File: src/rtl/ez8_pkg.sv
// ez8_pkg -- shared definitions for the 8-bit core's bitwise instruction class.
//   op_e      : 3-bit instruction encodings seen by bit_rmw
//   state_e   : bit_rmw sequencer states
//   BW_OP_*   : bitwise unit function selects (AND/OR/XOR)
//   BW_B_*    : bitwise unit b-side selects (operand / constant 00 / constant FF)
//   op_needs_read, op_sets_zero : per-op decode helpers
package ez8_pkg;

   typedef enum logic [2:0] {
      OP_AND  = 3'b000,
      OP_OR   = 3'b001,
      OP_XOR  = 3'b010,
      OP_CLR  = 3'b011,
      OP_SET  = 3'b100,
      OP_BSET = 3'b101,
      OP_BCLR = 3'b110,
      OP_BTOG = 3'b111
   } op_e;

   typedef enum logic [2:0] {
      ST_IDLE = 3'd0,
      ST_RD   = 3'd1,
      ST_EXEC = 3'd2,
      ST_WR   = 3'd3,
      ST_FIN  = 3'd4
   } state_e;

   localparam logic [1:0] BW_OP_AND = 2'd0;
   localparam logic [1:0] BW_OP_OR  = 2'd1;
   localparam logic [1:0] BW_OP_XOR = 2'd2;

   localparam logic [1:0] BW_B_OPND = 2'd0;
   localparam logic [1:0] BW_B_ZERO = 2'd1;
   localparam logic [1:0] BW_B_ONES = 2'd2;

   // CLR and SET produce a constant, so they skip the memory read.
   function automatic logic op_needs_read(input logic [2:0] op);
      return !((op == OP_CLR) || (op == OP_SET));
   endfunction

   // Only the byte-wide ops update the Z flag; single-bit ops leave it alone.
   function automatic logic op_sets_zero(input logic [2:0] op);
      return (op <= OP_SET);
   endfunction

endpackage

File: src/rtl/bitwise.sv
// bitwise -- combinational byte logic unit.
//   a      in  8  a-side operand
//   b      in  8  b-side operand (used when b_sel = BW_B_OPND)
//   op_sel in  2  BW_OP_AND / BW_OP_OR / BW_OP_XOR
//   b_sel  in  2  BW_B_OPND / BW_B_ZERO / BW_B_ONES
//   y      out 8  result
module bitwise
   import ez8_pkg::*;
(
   input  logic [7:0] a,
   input  logic [7:0] b,
   input  logic [1:0] op_sel,
   input  logic [1:0] b_sel,
   output logic [7:0] y
);

   logic [7:0] b_eff;

   always_comb begin
      b_eff = b;
      case (b_sel)
         BW_B_ZERO: b_eff = 8'h00;
         BW_B_ONES: b_eff = 8'hFF;
         default:   b_eff = b;
      endcase
   end

   always_comb begin
      y = a & b_eff;
      case (op_sel)
         BW_OP_OR:  y = a | b_eff;
         BW_OP_XOR: y = a ^ b_eff;
         default:   y = a & b_eff;
      endcase
   end

endmodule

File: src/rtl/bit_rmw.sv
// bit_rmw -- read-modify-write sequencer for byte AND/OR/XOR, CLR/SET and
// single-bit BSET/BCLR/BTOG on a data-memory location.
//   clk, reset_n         clock, synchronous active-low reset
//   start/ready          request accepted when start & ready in the same cycle
//   op, addr, bitnum,
//   accum, dest          instruction fields, latched on accept
//   mem_addr/mem_rd      read request, held until mem_rvalid is sampled high
//   mem_rdata/mem_rvalid read data and completion
//   mem_wr/mem_wdata     write request, held until mem_wack is sampled high
//   mem_wack             write completion
//   acc_we/acc_wdata     one-cycle accumulator write
//   zero/zero_we         one-cycle Z-flag update
//   done                 one-cycle completion pulse
// Handshakes: a request output stays high until its completion input is
// sampled high on a rising edge; it drops the following cycle. Completion
// inputs arriving while the matching request is low are ignored.
module bit_rmw
   import ez8_pkg::*;
#(
   parameter int unsigned ADDR_W = 8
) (
   input  logic              clk,
   input  logic              reset_n,
   input  logic              start,
   input  logic [2:0]        op,
   input  logic [ADDR_W-1:0] addr,
   input  logic [2:0]        bitnum,
   input  logic [7:0]        accum,
   input  logic              dest,
   output logic              ready,
   output logic [ADDR_W-1:0] mem_addr,
   output logic              mem_rd,
   input  logic [7:0]        mem_rdata,
   input  logic              mem_rvalid,
   output logic              mem_wr,
   output logic [7:0]        mem_wdata,
   input  logic              mem_wack,
   output logic              acc_we,
   output logic [7:0]        acc_wdata,
   output logic              zero,
   output logic              zero_we,
   output logic              done
);

   state_e            state_q, state_d;
   logic [2:0]        op_q, op_d;
   logic [ADDR_W-1:0] addr_q, addr_d;
   logic [2:0]        bitnum_q, bitnum_d;
   logic [7:0]        accum_q, accum_d;
   logic              dest_q, dest_d;
   logic [7:0]        result_q, result_d;
   logic              zero_q, zero_d;

   logic              accept;
   logic              load_result;
   logic [2:0]        cur_op;
   logic [7:0]        bit_mask;
   logic [7:0]        bw_a, bw_b, bw_y;
   logic [1:0]        bw_op_sel, bw_b_sel;

   assign accept = (state_q == ST_IDLE) && start;

   // ---------------- FSM: state register ----------------
   always_ff @(posedge clk) begin
      if (!reset_n) state_q <= ST_IDLE;
      else          state_q <= state_d;
   end

   // ---------------- FSM: next state ----------------
   always_comb begin
      state_d = state_q;
      case (state_q)
         ST_IDLE: if (start) state_d = op_needs_read(op) ? ST_RD : ST_EXEC;
         ST_RD:   if (mem_rvalid) state_d = ST_EXEC;
         ST_EXEC: state_d = dest_q ? ST_WR : ST_FIN;
         ST_WR:   if (mem_wack) state_d = ST_FIN;
         ST_FIN:  state_d = ST_IDLE;
         default: state_d = ST_IDLE;
      endcase
   end

   // ---------------- FSM: outputs (decoded from state) ----------------
   always_comb begin
      ready   = (state_q == ST_IDLE);
      mem_rd  = (state_q == ST_RD);
      mem_wr  = (state_q == ST_WR);
      acc_we  = (state_q == ST_EXEC) && !dest_q;
      zero_we = (state_q == ST_FIN) && op_sets_zero(op_q);
      done    = (state_q == ST_FIN);
   end

   assign mem_addr  = addr_q;
   assign mem_wdata = result_q;
   assign acc_wdata = result_q;
   assign zero      = zero_q;

   // ---------------- Datapath ----------------
   // The result register must already hold the answer during EXEC (acc_we
   // fires there), so it is loaded on the edge that enters EXEC. That edge is
   // either the accept edge (CLR/SET, using the live op) or the RD edge that
   // samples mem_rvalid (using mem_rdata directly).
   assign load_result = (state_d == ST_EXEC) && (state_q != ST_EXEC);
   assign cur_op      = (state_q == ST_IDLE) ? op : op_q;
   assign bit_mask    = 8'd1 << bitnum_q;

   // Bit ops put the mask on the a-side and the memory byte on the b-side.
   always_comb begin
      bw_a      = mem_rdata;
      bw_b      = accum_q;
      bw_op_sel = BW_OP_AND;
      bw_b_sel  = BW_B_OPND;
      case (cur_op)
         OP_AND:  bw_op_sel = BW_OP_AND;
         OP_OR:   bw_op_sel = BW_OP_OR;
         OP_XOR:  bw_op_sel = BW_OP_XOR;
         OP_CLR:  begin bw_op_sel = BW_OP_AND; bw_b_sel = BW_B_ZERO; end
         OP_SET:  begin bw_op_sel = BW_OP_OR;  bw_b_sel = BW_B_ONES; end
         OP_BSET: begin bw_a = bit_mask;  bw_b = mem_rdata; bw_op_sel = BW_OP_OR;  end
         OP_BCLR: begin bw_a = ~bit_mask; bw_b = mem_rdata; bw_op_sel = BW_OP_AND; end
         OP_BTOG: begin bw_a = bit_mask;  bw_b = mem_rdata; bw_op_sel = BW_OP_XOR; end
         default: bw_op_sel = BW_OP_AND;
      endcase
   end

   bitwise u_bitwise (
      .a      (bw_a),
      .b      (bw_b),
      .op_sel (bw_op_sel),
      .b_sel  (bw_b_sel),
      .y      (bw_y)
   );

   always_comb begin
      op_d     = op_q;
      addr_d   = addr_q;
      bitnum_d = bitnum_q;
      accum_d  = accum_q;
      dest_d   = dest_q;
      result_d = result_q;
      zero_d   = zero_q;
      if (accept) begin
         op_d     = op;
         addr_d   = addr;
         bitnum_d = bitnum;
         accum_d  = accum;
         dest_d   = dest;
      end
      if (load_result) begin
         result_d = bw_y;
         zero_d   = (bw_y == 8'h00);
      end
   end

   always_ff @(posedge clk) begin
      if (!reset_n) begin
         op_q     <= 3'd0;
         addr_q   <= '0;
         bitnum_q <= 3'd0;
         accum_q  <= 8'h00;
         dest_q   <= 1'b0;
         result_q <= 8'h00;
         zero_q   <= 1'b0;
      end else begin
         op_q     <= op_d;
         addr_q   <= addr_d;
         bitnum_q <= bitnum_d;
         accum_q  <= accum_d;
         dest_q   <= dest_d;
         result_q <= result_d;
         zero_q   <= zero_d;
      end
   end

endmodule
File: config.mk
export PLATFORM = asap7
export DESIGN_NAME = bit_rmw
export DESIGN_NICKNAME = d
export VERILOG_FILES = /design/src/rtl/ez8_pkg.sv /design/src/rtl/bitwise.sv /design/src/rtl/bit_rmw.sv
export SDC_FILE = /design/constraint.sdc
export NUM_CORES = 1
export LEC_CHECK = 0
export ABC_AREA = 1
export ABC_CLOCK_PERIOD_IN_PS = 630
export BUFFER_PORTS_ARGS = -buffer_cell BUFx2_ASAP7_75t_R
export CAP_MARGIN = 20
export CORE_UTILIZATION = 30
export CORNER = TC
export DETAILED_ROUTE_END_ITERATION = 8
export GPL_TIMING_DRIVEN = 1
export PLACE_DENSITY_LB_ADDON = 0.25
export SETUP_SLACK_MARGIN = 2.0
export SLEW_MARGIN = 20
export SYNTH_ARGS = -nofsm -noshare
export SYNTH_HDL_FRONTEND = slang
export SYNTH_SLANG_ARGS = --single-unit
export TNS_END_PERCENT = 100
File: constraint.sdc
# times in ps, capacitances in fF
create_clock -name clk -period 630 [get_ports clk]
set_input_delay 0 -clock clk [delete_from_list [all_inputs] [get_ports clk]]
set_output_delay 0 -clock clk [all_outputs]
set_load 2 [all_outputs]
-- Word level (Yosys, flattened, before mapping)
Cells that the tools add are included.
- register bits: 35
- bits of input ports: 36
- output and inout bits: 31
- word-level logic and storage cells: 60
- $lt $le $gt $ge: 1
- equality and inequality tests: 19
- shift operators: 1
- mux-type cells: 13
- bitwise logic cells: 4
- reduce and logical (&&, ||, !) cells: 14
- operators with widths (kind ; number):
    $pmux 8 s2 ; 3
    $eq 3x2->1 const B ; 6
    $eq 3x3->1 const B ; 6
    $mux 3 ; 5
    $pmux 3 s4 ; 1
    $reduce_or 3->1 ; 3
    $and 8x8->8 ; 1
    $logic_not 8->1 ; 1
    $mux 8 ; 1
    $not 8->8 ; 1
    $or 8x8->8 ; 1
    $shl 1x3->8 const A ; 1
    $xor 8x8->8 ; 1
    $eq 3x1->1 const B ; 2
    $logic_not 3->1 ; 2
    $pmux 2 s3 ; 1
    $eq 2x1->1 const B ; 2
    $eq 2x2->1 const B ; 2
    $logic_and 1x1->1 ; 4
    $pmux 2 s2 ; 1
    $reduce_or 2->1 ; 2
    $le 3x3->1 const B ; 1
    $ne 3x2->1 const B ; 1
    $mux 2 ; 1
    other kinds (2) ; 2

-- Depth between registers and ports, before layout
Gate-level depths: netlist of run 1.
- depth in word-level cells: 9
- depth in mapped cells: 16
- depth with buffers taken out: 15

-- Cells and area by module
From an unflattened synthesis of run 1, not the netlist that was laid out.
- cell total of the unflattened synthesis: 335
- area total of the unflattened synthesis: 39.104 sq um
- modules (own cells, without submodules) (module ; times used ; cells each ; area each (sq um) ; seq. area each (sq um)):
    bit_rmw ; 1 ; 263 ; 31.522 ; 10.206
    bitwise ; 1 ; 72 ; 7.582 ; 0.000

-- Worst setup path before layout of run 1
Ideal clock, no wire load.
- path type: flip-flop to flip-flop
- start point: reg state_q[0]
- end point: reg zero_q, in the netlist zero
- setup time: 21.4 ps
- arrival: 363.0 ps
- required time: 608.6 ps
- slack: 245.6 ps
- stages on the path, launching flop included: 14
- buffers on the path: 1
- clock period less this slack: 384.4 ps
- cells stage by stage: DFFHQNx1 > NAND2x2 > OAI21x1 > OAI21x1 > AOI21x1 > BUFx6f > NOR2x1 > OAI21x1 > NOR3x1 > OAI21x1 > OAI21x1 > NOR2x1 > NAND2x1 > AOI21x1
- cells in the longest elaborated chain, start to end: 9
- elaborated cells on any way between the ends: 39
- classes of those cells: eq/ne (16); mux (11); bitwise (3); reduce/logical (9)
- ends and longest elaborated chain (what ; RTL line ; RTL):
    start, declared ; bit_rmw.sv:45 ; state_e state_q, state_d;
    start signal, assigned ; bit_rmw.sv:66 ; else state_q <= state_d;
    $logic_not 3->1 ; bit_rmw.sv:72, bit_rmw.sv:103 ;
    $mux 3 ; bit_rmw.sv:103 ; assign cur_op = (state_q == ST_IDLE) ? op : op_q;
    $eq 3x3->1 or $eq 3x2->1 (tied branches) ; bit_rmw.sv:112 ; case (cur_op)
    $pmux 2 s2 or $reduce_or 3->1 (tied branches) ; n/a ;
    $eq 2x2->1, or another cell as far along ; bitwise.sv:21 ; case (b_sel)
    $pmux 8 s2 ; bitwise.sv:21 ;
    $and 8x8->8, or another cell as far along ; n/a ;
    $pmux 8 s2 ; bitwise.sv:30 ; case (op_sel)
    $logic_not 8->1 ; bit_rmw.sv:150 ; zero_d = (bw_y == 8'h00);
    end signal, assigned ; bit_rmw.sv:170 ; zero_q <= zero_d;
    end, declared ; bit_rmw.sv:52 ; logic zero_q, zero_d;
Parallel ways exist; a longest one is shown, timed or not.
A chain may end at the register's enable or synchronous reset.

-- Final worst setup path of run 1
- start point: reg state_q[2]
- end point: reg zero_q, in the netlist zero
The elaborated chain is that of the path after synthesis.

==> results of run 1 <==
==> Yosys cell counts <==
library cell and instances:
INVx1 49, OAI21x1 41, OA21x2 36, DFFHQNx1 35, NOR2x1 32, AOI21x1 29, NAND2x1 29, BUFx2 18
AND2x2 15, AND3x1 11, AO21x1 11, OA211x2 10, NOR3x1 6, NAND2x2 4, NAND3x1 4, BUFx6f 3
NOR2x2 3, INVx3 2, AND2x6 1, AO32x1 1, AOI22x1 1, BUFx3 1, INVx2 1, INVx8 1
NAND3x2 1, OR2x2 1, OR3x1 1
==> power by group through the flow <==
| stage | logic (mW) | clock network (mW) | registers [mW] |
|---|---|---|---|
| after CTS | 0.158 | 0.0469 | 0.0837 |
| after detailed placement | 0.151 | 0 | 0.0863 |
| after global routing | 0.168 | 0.0486 | 0.0842 |
| after floorplan | 0.133 | 0 | 0.0854 |
| final | 0.158 | 0.0459 | 0.0836 |
| after global placement | 0.150 | 0 | 0.0864 |
==> cell type report <==
cell class / instances / area share
well taps: 84 / 0.0486
clock buffers: 8 / 0.0171
flip-flops and latches: 35 / 0.202
inverters: 53 / 0.0494
repair buffers: 126 / 0.185
multi-input cells: 237 / 0.498
==> worst min path at each step <==
stage              from                        to  slack (ps)  depth (start not counted)
6_report          op[2]      op_q[2]$_SDFFE_PN0P_           5                          4
5_1_grt           op[2]      op_q[2]$_SDFFE_PN0P_           3                          4
4_1_cts           op[2]      op_q[2]$_SDFFE_PN0P_           4                          4
3_5_place_dp    addr[5]  mem_addr[5]$_SDFFE_PN0P_          27                          2
3_3_place_gp    addr[7]  mem_addr[7]$_SDFFE_PN0P_          27                          2
2_1_floorplan  accum[5]   accum_q[5]$_SDFFE_PN0P_          11                          1
==> logic make-up after synthesis <==
group                  count (synthesis)  share of synthesized area
buffers and inverters                 75                      0.109
AOI/OAI and AO/OA                    129                      0.359
and+or+nand+nor                      108                      0.274
DFF                                   35                      0.257
==> layer usage <==
| metal | up-vias | part of all wire |
|---|---|---|
| M4 | 27 | 0.078 |
| M2 | 1599 | 0.41 |
| M1 | 1351 | - |
| M5 | 0 | 0.029 |
| M7 | - | 0 |
| M6 | 0 | 0 |
| M3 | 121 | 0.48 |
==> registers in the layout, summed over array words and instances (netlist names) <==
signal / flops
dest_q: 1
zero: 1
mem_addr: 8
state_q: 3
op_q: 3
acc_wdata: 8
accum_q: 8
bitnum_q: 3
==> placed cells by master (no fill, tap or decap) <==
master    count
BUFx2       126
INVx1        49
OAI21x1      41
OA21x2       36
DFFHQNx1     35
NOR2x1       32
NAND2x1      29
AOI21x1      29
AND2x2       15
AND3x1       11
AO21x1       11
OA211x2      10
NOR3x1        6
BUFx4         5
NAND2x2       4
NAND3x1       4
NOR2x2        3
INVx3         2
BUFx6f        2
NAND3x2       1
AO32x1        1
INVx2         1
AND2x6        1
INVx8         1
OR3x1         1
OR2x2         1
AOI22x1       1
BUFx10        1
==> repair_timing <==
action,CTS,global route
hold endpoints to repair,26,0
setup buffers,0,0
hold buffers,58,0
==> tightest hold or removal path, stage by stage <==
cell and delay (ps):
BUFx2 15, BUFx2 22, OA21x2 24, OA21x2 16
==> metrics by stage <==
stage / instances / utilization
floorplan: 347 / -
global placement: 475 / 0.347
detailed placement: 475 / 0.347
CTS: 541 / 0.386
global route: 543 / 0.389
finish: 543 / 0.389
==> results.cfg, run 1 <==
[synth]
synth_warnings = 1
ys_seq_area_frac = 0.257
ys_seq_elements = 35
syn_area_um2 = 39.6
synth_top_cell_by_area = DFFHQNx1
synth_top_area_frac = 0.257
ys_types = 27
synth_nets = 383
synthCells = 347
synth.area.top_cells = DFFHQNx1 (26%), OAI21x1 (12%), OA21x2 (9.3%)
syn_avg_cell_area_um2 = 0.114

[power]
p_sw_mw = 0.124
power.density_mw_per_mm2 = 5700
sw_frac_of_total = 0.431
total_power_mw = 0.288
clockPowerShare = 0.159
p_int_mw = 0.164
p_leak_nw = 42.0
seq_power_share = 0.290
peakVddDrop_v = 0.00126
pwr-share-comb = 0.550

[clock_tree]
clock_path_buffers = 2
htreeDepth = 2
cts-resized-gates = 0
path_clk_slew_ps = 22
clock_sinks = 35
root_buffer = BUFx4
numCtsBuffers = 5
clk_latency_ps = 55
cts_tree = built

[timing]
fmax_mhz = 2180
fin_hold_ws_ps = 4.95
layout_setup_ws_ps = 171
rsz0062_at_grt = no
setup_tns_ps = 0
relSlewSlack = 0.500
min_period_over_period = 0.728
finClkSkew_ps = 3.36
fin_crit_ps = 459
setup_viol_count_final = 0
worst_slew_pin_slew_ps = 160
finalMaxSlewViolations = 0
hold_viol_final = 0

[routing]
post_drt_wl_per_cell_um = 1.53
dr_wl_m4_um = 65
route.m3.wl_um = 399
dr_total_vias = 3098
drtAntennaViolNets = 0
drc = 0
viasPerCell = 5.71
drt_iter0_drc = 36
dr.pass1.iters = 3
totalWireLength_um = 833
drt-m2-wl_um = 344

[critical_path]
critPathCaptureType = flip-flop
crit_type = reg -> reg
critical_path.startpoint = state_q[2]$_SDFF_PN0_
rrSetupSlack_ps = 171
cp_slowest_cell = AOI21x1
cp_cell_sequence = INVx3 -> OAI21x1 -> OAI21x1 -> AOI21x1 -> NOR2x1 -> INVx1 -> NAND2x1 -> OAI21x1 -> NOR2x1 -> NOR2x1 -> NAND2x1 -> NOR2x1 -> NAND2x1 -> AOI21x1
endpoint = zero$_SDFFE_PN0P_
critical_path_depth = 14
crit_family = compound AO/OA/AOI/OAI gates
crit_path_frequent_cell = NOR2x1
cp_data_arrival_time_ps = 500
critical_path.max_fanout = 12
worst_path_largest_cell_delay_ps = 95
rr_worst_depth = 14
start_kind = flip-flop
critPathRequiredTime_ps = 671
r2r-end = zero$_SDFFE_PN0P_
r2r_start = state_q[2]$_SDFF_PN0_
cp_num_buf_inv = 2

[floorplan]
rows = 42
dieArea_um2 = 182
die_w_um = 13.5
ioPinCount = 67
fp.dieH_um = 13.5
start_util = 0.305
core_um2 = 130

[cells_and_area]
nFillCells = 653
multi_input_area_um2 = 25.1
register_area_um2 = 10.2
antenna_cells = 0
fin_nets = 494
drive_gt1_frac = 0.455
stdcell_area_um2 = 50.4
area_growth_pct = 27.3

[global_routing]
grt_pass1_wl_um = 1400
grt_max_degree = 32
use_m2 = 0.129
overflow = 0
grt_use_total = 0.0596
grtUsagem4 = 0.0252
grt_pass1_vias = 3136
grt.busiest_layer = M2
grt_use_m3 = 0.121

[flow_run]
cap_viol_max_count = 0

[place]
dpl.hpwl_um = 661
place_ws_ps = 172
placed_area_um2 = 45.1
port_buffers = 66
globalplace.congestion = 0.561

[status]
outcome = finished, final reports clean

[hold_path]
hp-class = in -> reg
Note: power is estimated with default switching activity, not from simulation.
==> run 2: changes to the inputs <==
Settings changed: ABC_CLOCK_PERIOD_IN_PS 630 to 440.
Clock period 630 ps to 440 ps, I/O delays scaled along.
==> results.cfg, run 2 (synthesized netlist as in run 1, its figures left out) <==
[floorplan]
ioPinCount = 67
rows = 42
core_um2 = 130
die_w_um = 13.5
start_util = 0.305
fp.dieH_um = 13.5
dieArea_um2 = 182

[timing]
worst_slew_pin_slew_ps = 110
finClkSkew_ps = 3.93
setup_viol_count_final = 0
min_period_over_period = 0.916
setup_tns_ps = 0
hold_viol_final = 0
fmax_mhz = 2480
fin_crit_ps = 403
relSlewSlack = 0.655
finalMaxSlewViolations = 0
rsz0062_at_grt = no

[clock_tree]
cts_hold_buf = 58
clock_sinks = 35
htreeDepth = 2
clock_path_buffers = 2
cts_tree = built
root_buffer = BUFx4
numCtsBuffers = 5
cts_setup_buffers = 0
clk_latency_ps = 56
cts-resized-gates = 0
path_clk_slew_ps = 24

[cells_and_area]
final_cell_mix = BUFx2 (124), INVx1 (49), OAI21x1 (41)
layout_commonest_cell = BUFx2
fin_nets = 498
utilization = 0.391
drive_gt1_frac = 0.460
area_growth_pct = 28.0
antenna_cells = 0

[status]
outcome = finished, final reports clean

[place]
dpl.hpwl_um = 661
port_buffers = 66
globalplace.congestion = 0.546

[critical_path]
rr_worst_depth = 14
critPathRequiredTime_ps = 483
cp_data_arrival_time_ps = 446
crit_type = reg -> reg
critPathCaptureType = flip-flop
r2r-end = zero$_SDFFE_PN0P_
r2r_start = state_q[2]$_SDFF_PN0_
critical_path.max_fanout = 13
rrSetupSlack_ps = 37
start_kind = flip-flop

[global_routing]
grt_pass1_vias = 3087
overflow = 0
grt_use_total = 0.0589
grt_pass1_wl_um = 1380
grt_max_degree = 31

[power]
power.density_mw_per_mm2 = 8220
peakVddDrop_v = 0.00189
p_leak_nw = 42.3

[routing]
drc = 0
post_drt_wl_per_cell_um = 1.52
dr_total_vias = 3158
viasPerCell = 5.77
drtAntennaViolNets = 0
totalWireLength_um = 829
drt_iter0_drc = 27
dr.pass1.iters = 2

[flow_run]
cap_viol_max_count = 0

[hold_path]
hold_path_end = acc_wdata[1]$_SDFFE_PN0P_
holdPathStages = 6
hp-class = in -> reg
hp-start = mem_rdata[1]
## run 2: worst max path at each step
stage	end	depth (start not counted)	start	slack [ps]
final	zero$_SDFFE_PN0P_	14	state_q[2]$_SDFF_PN0_	37
after detailed placement	zero$_SDFFE_PN0P_	14	state_q[2]$_SDFF_PN0_	38
after floorplan	zero$_SDFFE_PN0P_	13	state_q[0]$_SDFF_PN0_	56
after global routing	zero$_SDFFE_PN0P_	14	state_q[2]$_SDFF_PN0_	17
after CTS	zero$_SDFFE_PN0P_	14	state_q[2]$_SDFF_PN0_	36
after global placement	zero$_SDFFE_PN0P_	13	state_q[2]$_SDFF_PN0_	41
## run 2: per-layer routing
| metal | wire, µm | vias up | global-route usage |
|---|---|---|---|
| M5 | 30 | 0 | 0.0175 |
| M2 | 335 | 1652 | 0.127 |
| M1 | - | 1359 | - |
| M4 | 70 | 30 | 0.0250 |
| M6 | 0 | 0 | 0 |
| M3 | 392 | 117 | 0.118 |
| M7 | 0 | - | 0 |
## run 2: final cells by class
type                            instances  area [µm²]
Inverter                               53        2.49
Timing Repair Buffer                  130        9.56
Sequential cell                        35        10.2
Multi-Input combinational cell        237        25.1
Tap cell                               84        2.45
Clock buffer                            7       0.831
Fill cell                             668        79.1
Clock inverter                          1      0.0729
## run 2: worst max-delay path, stage by stage, from the launching register on
cell,delay (ps)
DFFHQNx1,85
INVx3,28
OAI21x1,21
OAI21x1,31
OAI21x1,32
BUFx3,39
AND2x2,28
NOR2x1,20
NOR2x1,17
NAND2x1,12
AOI21x1,20
OAI21x1,16
NOR2x1,13
NAND2x1,11
AOI21x1,11
## run 2: per-stage QoR
step / worst slack [ps] / hold slack [ps] / cells / area, µm² / power (mW)
CTS: 36.1 / 1.93 / 547 / 50.7 / 0.420
global route: 17.3 / 1.40 / 547 / 50.7 / 0.435
floorplan: 55.6 / 10.8 / 347 / 39.6 / 0.313
finish: 36.8 / 2.95 / 547 / 50.7 / 0.417
detailed placement: 38.1 / 27.6 / 481 / 45.6 / 0.343
global placement: 40.9 / 27.3 / 481 / 45.6 / 0.342
## run 2: where the power goes
| part | leakage (nW) | switching (mW) | internal, mW |
|---|---|---|---|
| clock network | 1.12 | 0.0338 | 0.0351 |
| registers | 7.89 | 0.00842 | 0.111 |
| logic | 33.3 | 0.138 | 0.0899 |
| total | 42.3 | 0.180 | 0.236 |
==> run 3: changes to the inputs <==
Settings changed: PLACE_DENSITY_LB_ADDON 0.25 to not set.
==> results.cfg, run 3 (synthesized netlist as in run 1, its figures left out) <==
[place]
dpl.hpwl_um = 652
port_buffers = 66
placed_area_um2 = 45.6
globalplace.congestion = 0.565
place_ws_ps = 33.3
dpl.cell_count = 481

[clock_tree]
root_buffer = BUFx4
cts-resized-gates = 0
cts_tree = built
clock_sinks = 35
numCtsBuffers = 5
clk_latency_ps = 55
htreeDepth = 2
cts_hold_buf = 53
clock_path_buffers = 2
path_clk_slew_ps = 20
cts_setup_buffers = 0

[cells_and_area]
utilization = 0.387
nFillCells = 679
stdcell_count = 542
fin_nets = 495
final_cell_mix = BUFx2 (122), INVx1 (49), OAI21x1 (41)
drive_gt1_frac = 0.454
area_growth_pct = 26.6
stdcell_area_um2 = 50.2
antenna_cells = 0
layout_commonest_cell = BUFx2

[critical_path]
crit_path_frequent_cell = OAI21x1
worst_path_largest_cell_delay_ps = 77
cp_cell_sequence = NAND2x2 -> OAI21x1 -> OAI21x1 -> BUFx3 -> NOR2x2 -> OAI21x1 -> AND2x6 -> INVx8 -> OA21x2 -> OAI21x1 -> OAI21x1 -> NOR2x1 -> NAND2x1 -> AOI21x1
cp_slowest_cell = DFFHQNx1
crit_type = reg -> reg
critPathCaptureType = flip-flop
critPathRequiredTime_ps = 481
cp_data_arrival_time_ps = 448
start_kind = flip-flop
critical_path.max_fanout = 7

[power]
p_int_mw = 0.224
sw_frac_of_total = 0.440
seq_power_share = 0.300
total_power_mw = 0.399
clockPowerShare = 0.130
power.density_mw_per_mm2 = 7950
p_leak_nw = 41.6
pwr-share-comb = 0.570
peakVddDrop_v = 0.00169
p_sw_mw = 0.175

[global_routing]
overflow = 0
grt_max_degree = 31
grt_pass1_vias = 3200
grt_use_total = 0.0588
grt_pass1_wl_um = 1400

[timing]
rsz0062_at_grt = no
fin_crit_ps = 407
worst_slew_pin_slew_ps = 118
fin_hold_ws_ps = 2.21
layout_setup_ws_ps = 33.4
hold_viol_final = 0
setup_viol_count_final = 0
finalMaxSlewViolations = 0
setup_tns_ps = 0
min_period_over_period = 0.924
relSlewSlack = 0.630
fmax_mhz = 2460
finClkSkew_ps = 3.09

[floorplan]
start_util = 0.305
dieArea_um2 = 182
die_w_um = 13.5
ioPinCount = 67
core_um2 = 130
rows = 42
fp.dieH_um = 13.5

[status]
outcome = finished, final reports clean

[routing]
dr.pass1.iters = 2
totalWireLength_um = 820
dr_total_vias = 3235
post_drt_wl_per_cell_um = 1.51
drt_iter0_drc = 52
drc = 0
drtAntennaViolNets = 0
viasPerCell = 5.97

[flow_run]
cap_viol_max_count = 0

[hold_path]
hp-class = in -> reg
==> run 3: cell types whose count changed in the layout (fill, tap and decap cells not counted), sizes merged <==
cell	delta
BUF	-4
INV	-1
==> run 3: critical path, delay by kind of cell (launching register included) <==
family	cells	cell delay (ps)
and+or+nand+nor	5	132
buffers and inverters	2	46
AOI/OAI and AO/OA	7	132
DFF	1	77
==> run 3: cell type report <==
class | instances | area, µm² | share of cell area
multi-input cells | 237 | 25.1 | 0.500
clock buffers | 6 | 0.583 | 0.0116
well taps | 84 | 2.45 | 0.0488
repair buffers | 127 | 9.35 | 0.186
inverters | 53 | 2.49 | 0.0497
flip-flops and latches | 35 | 10.2 | 0.203
==> run 3: final timing paths <==
path	startpoint	end	slack, ps	cells past startpoint
max reg2reg	state_q[1]$_SDFF_PN0_	zero$_SDFFE_PN0P_	33	14
max	state_q[1]$_SDFF_PN0_	zero$_SDFFE_PN0P_	33	14
min	bitnum[2]	bitnum_q[2]$_SDFFE_PN0P_	2	4
min reg2reg	acc_wdata[6]$_SDFFE_PN0P_	acc_wdata[6]$_SDFFE_PN0P_	66	2
==> run 3: routing by layer <==
layer  track usage  wire [µm]  vias up
M1               -          -     1351
M2           0.126        333     1732
M3           0.117        385      125
M4          0.0265         71       27
M5          0.0162         29        0
M6               0          0        0
M7               0          0        -
==> run 3: power by group through the flow <==
stage                     clock, mW  sequential [mW]  combinational, mW
final                        0.0518            0.120              0.228
after global routing         0.0559            0.120              0.241
after CTS                    0.0533            0.120              0.229
after detailed placement          0            0.124              0.219
after global placement            0            0.124              0.218
after floorplan                   0            0.122              0.191
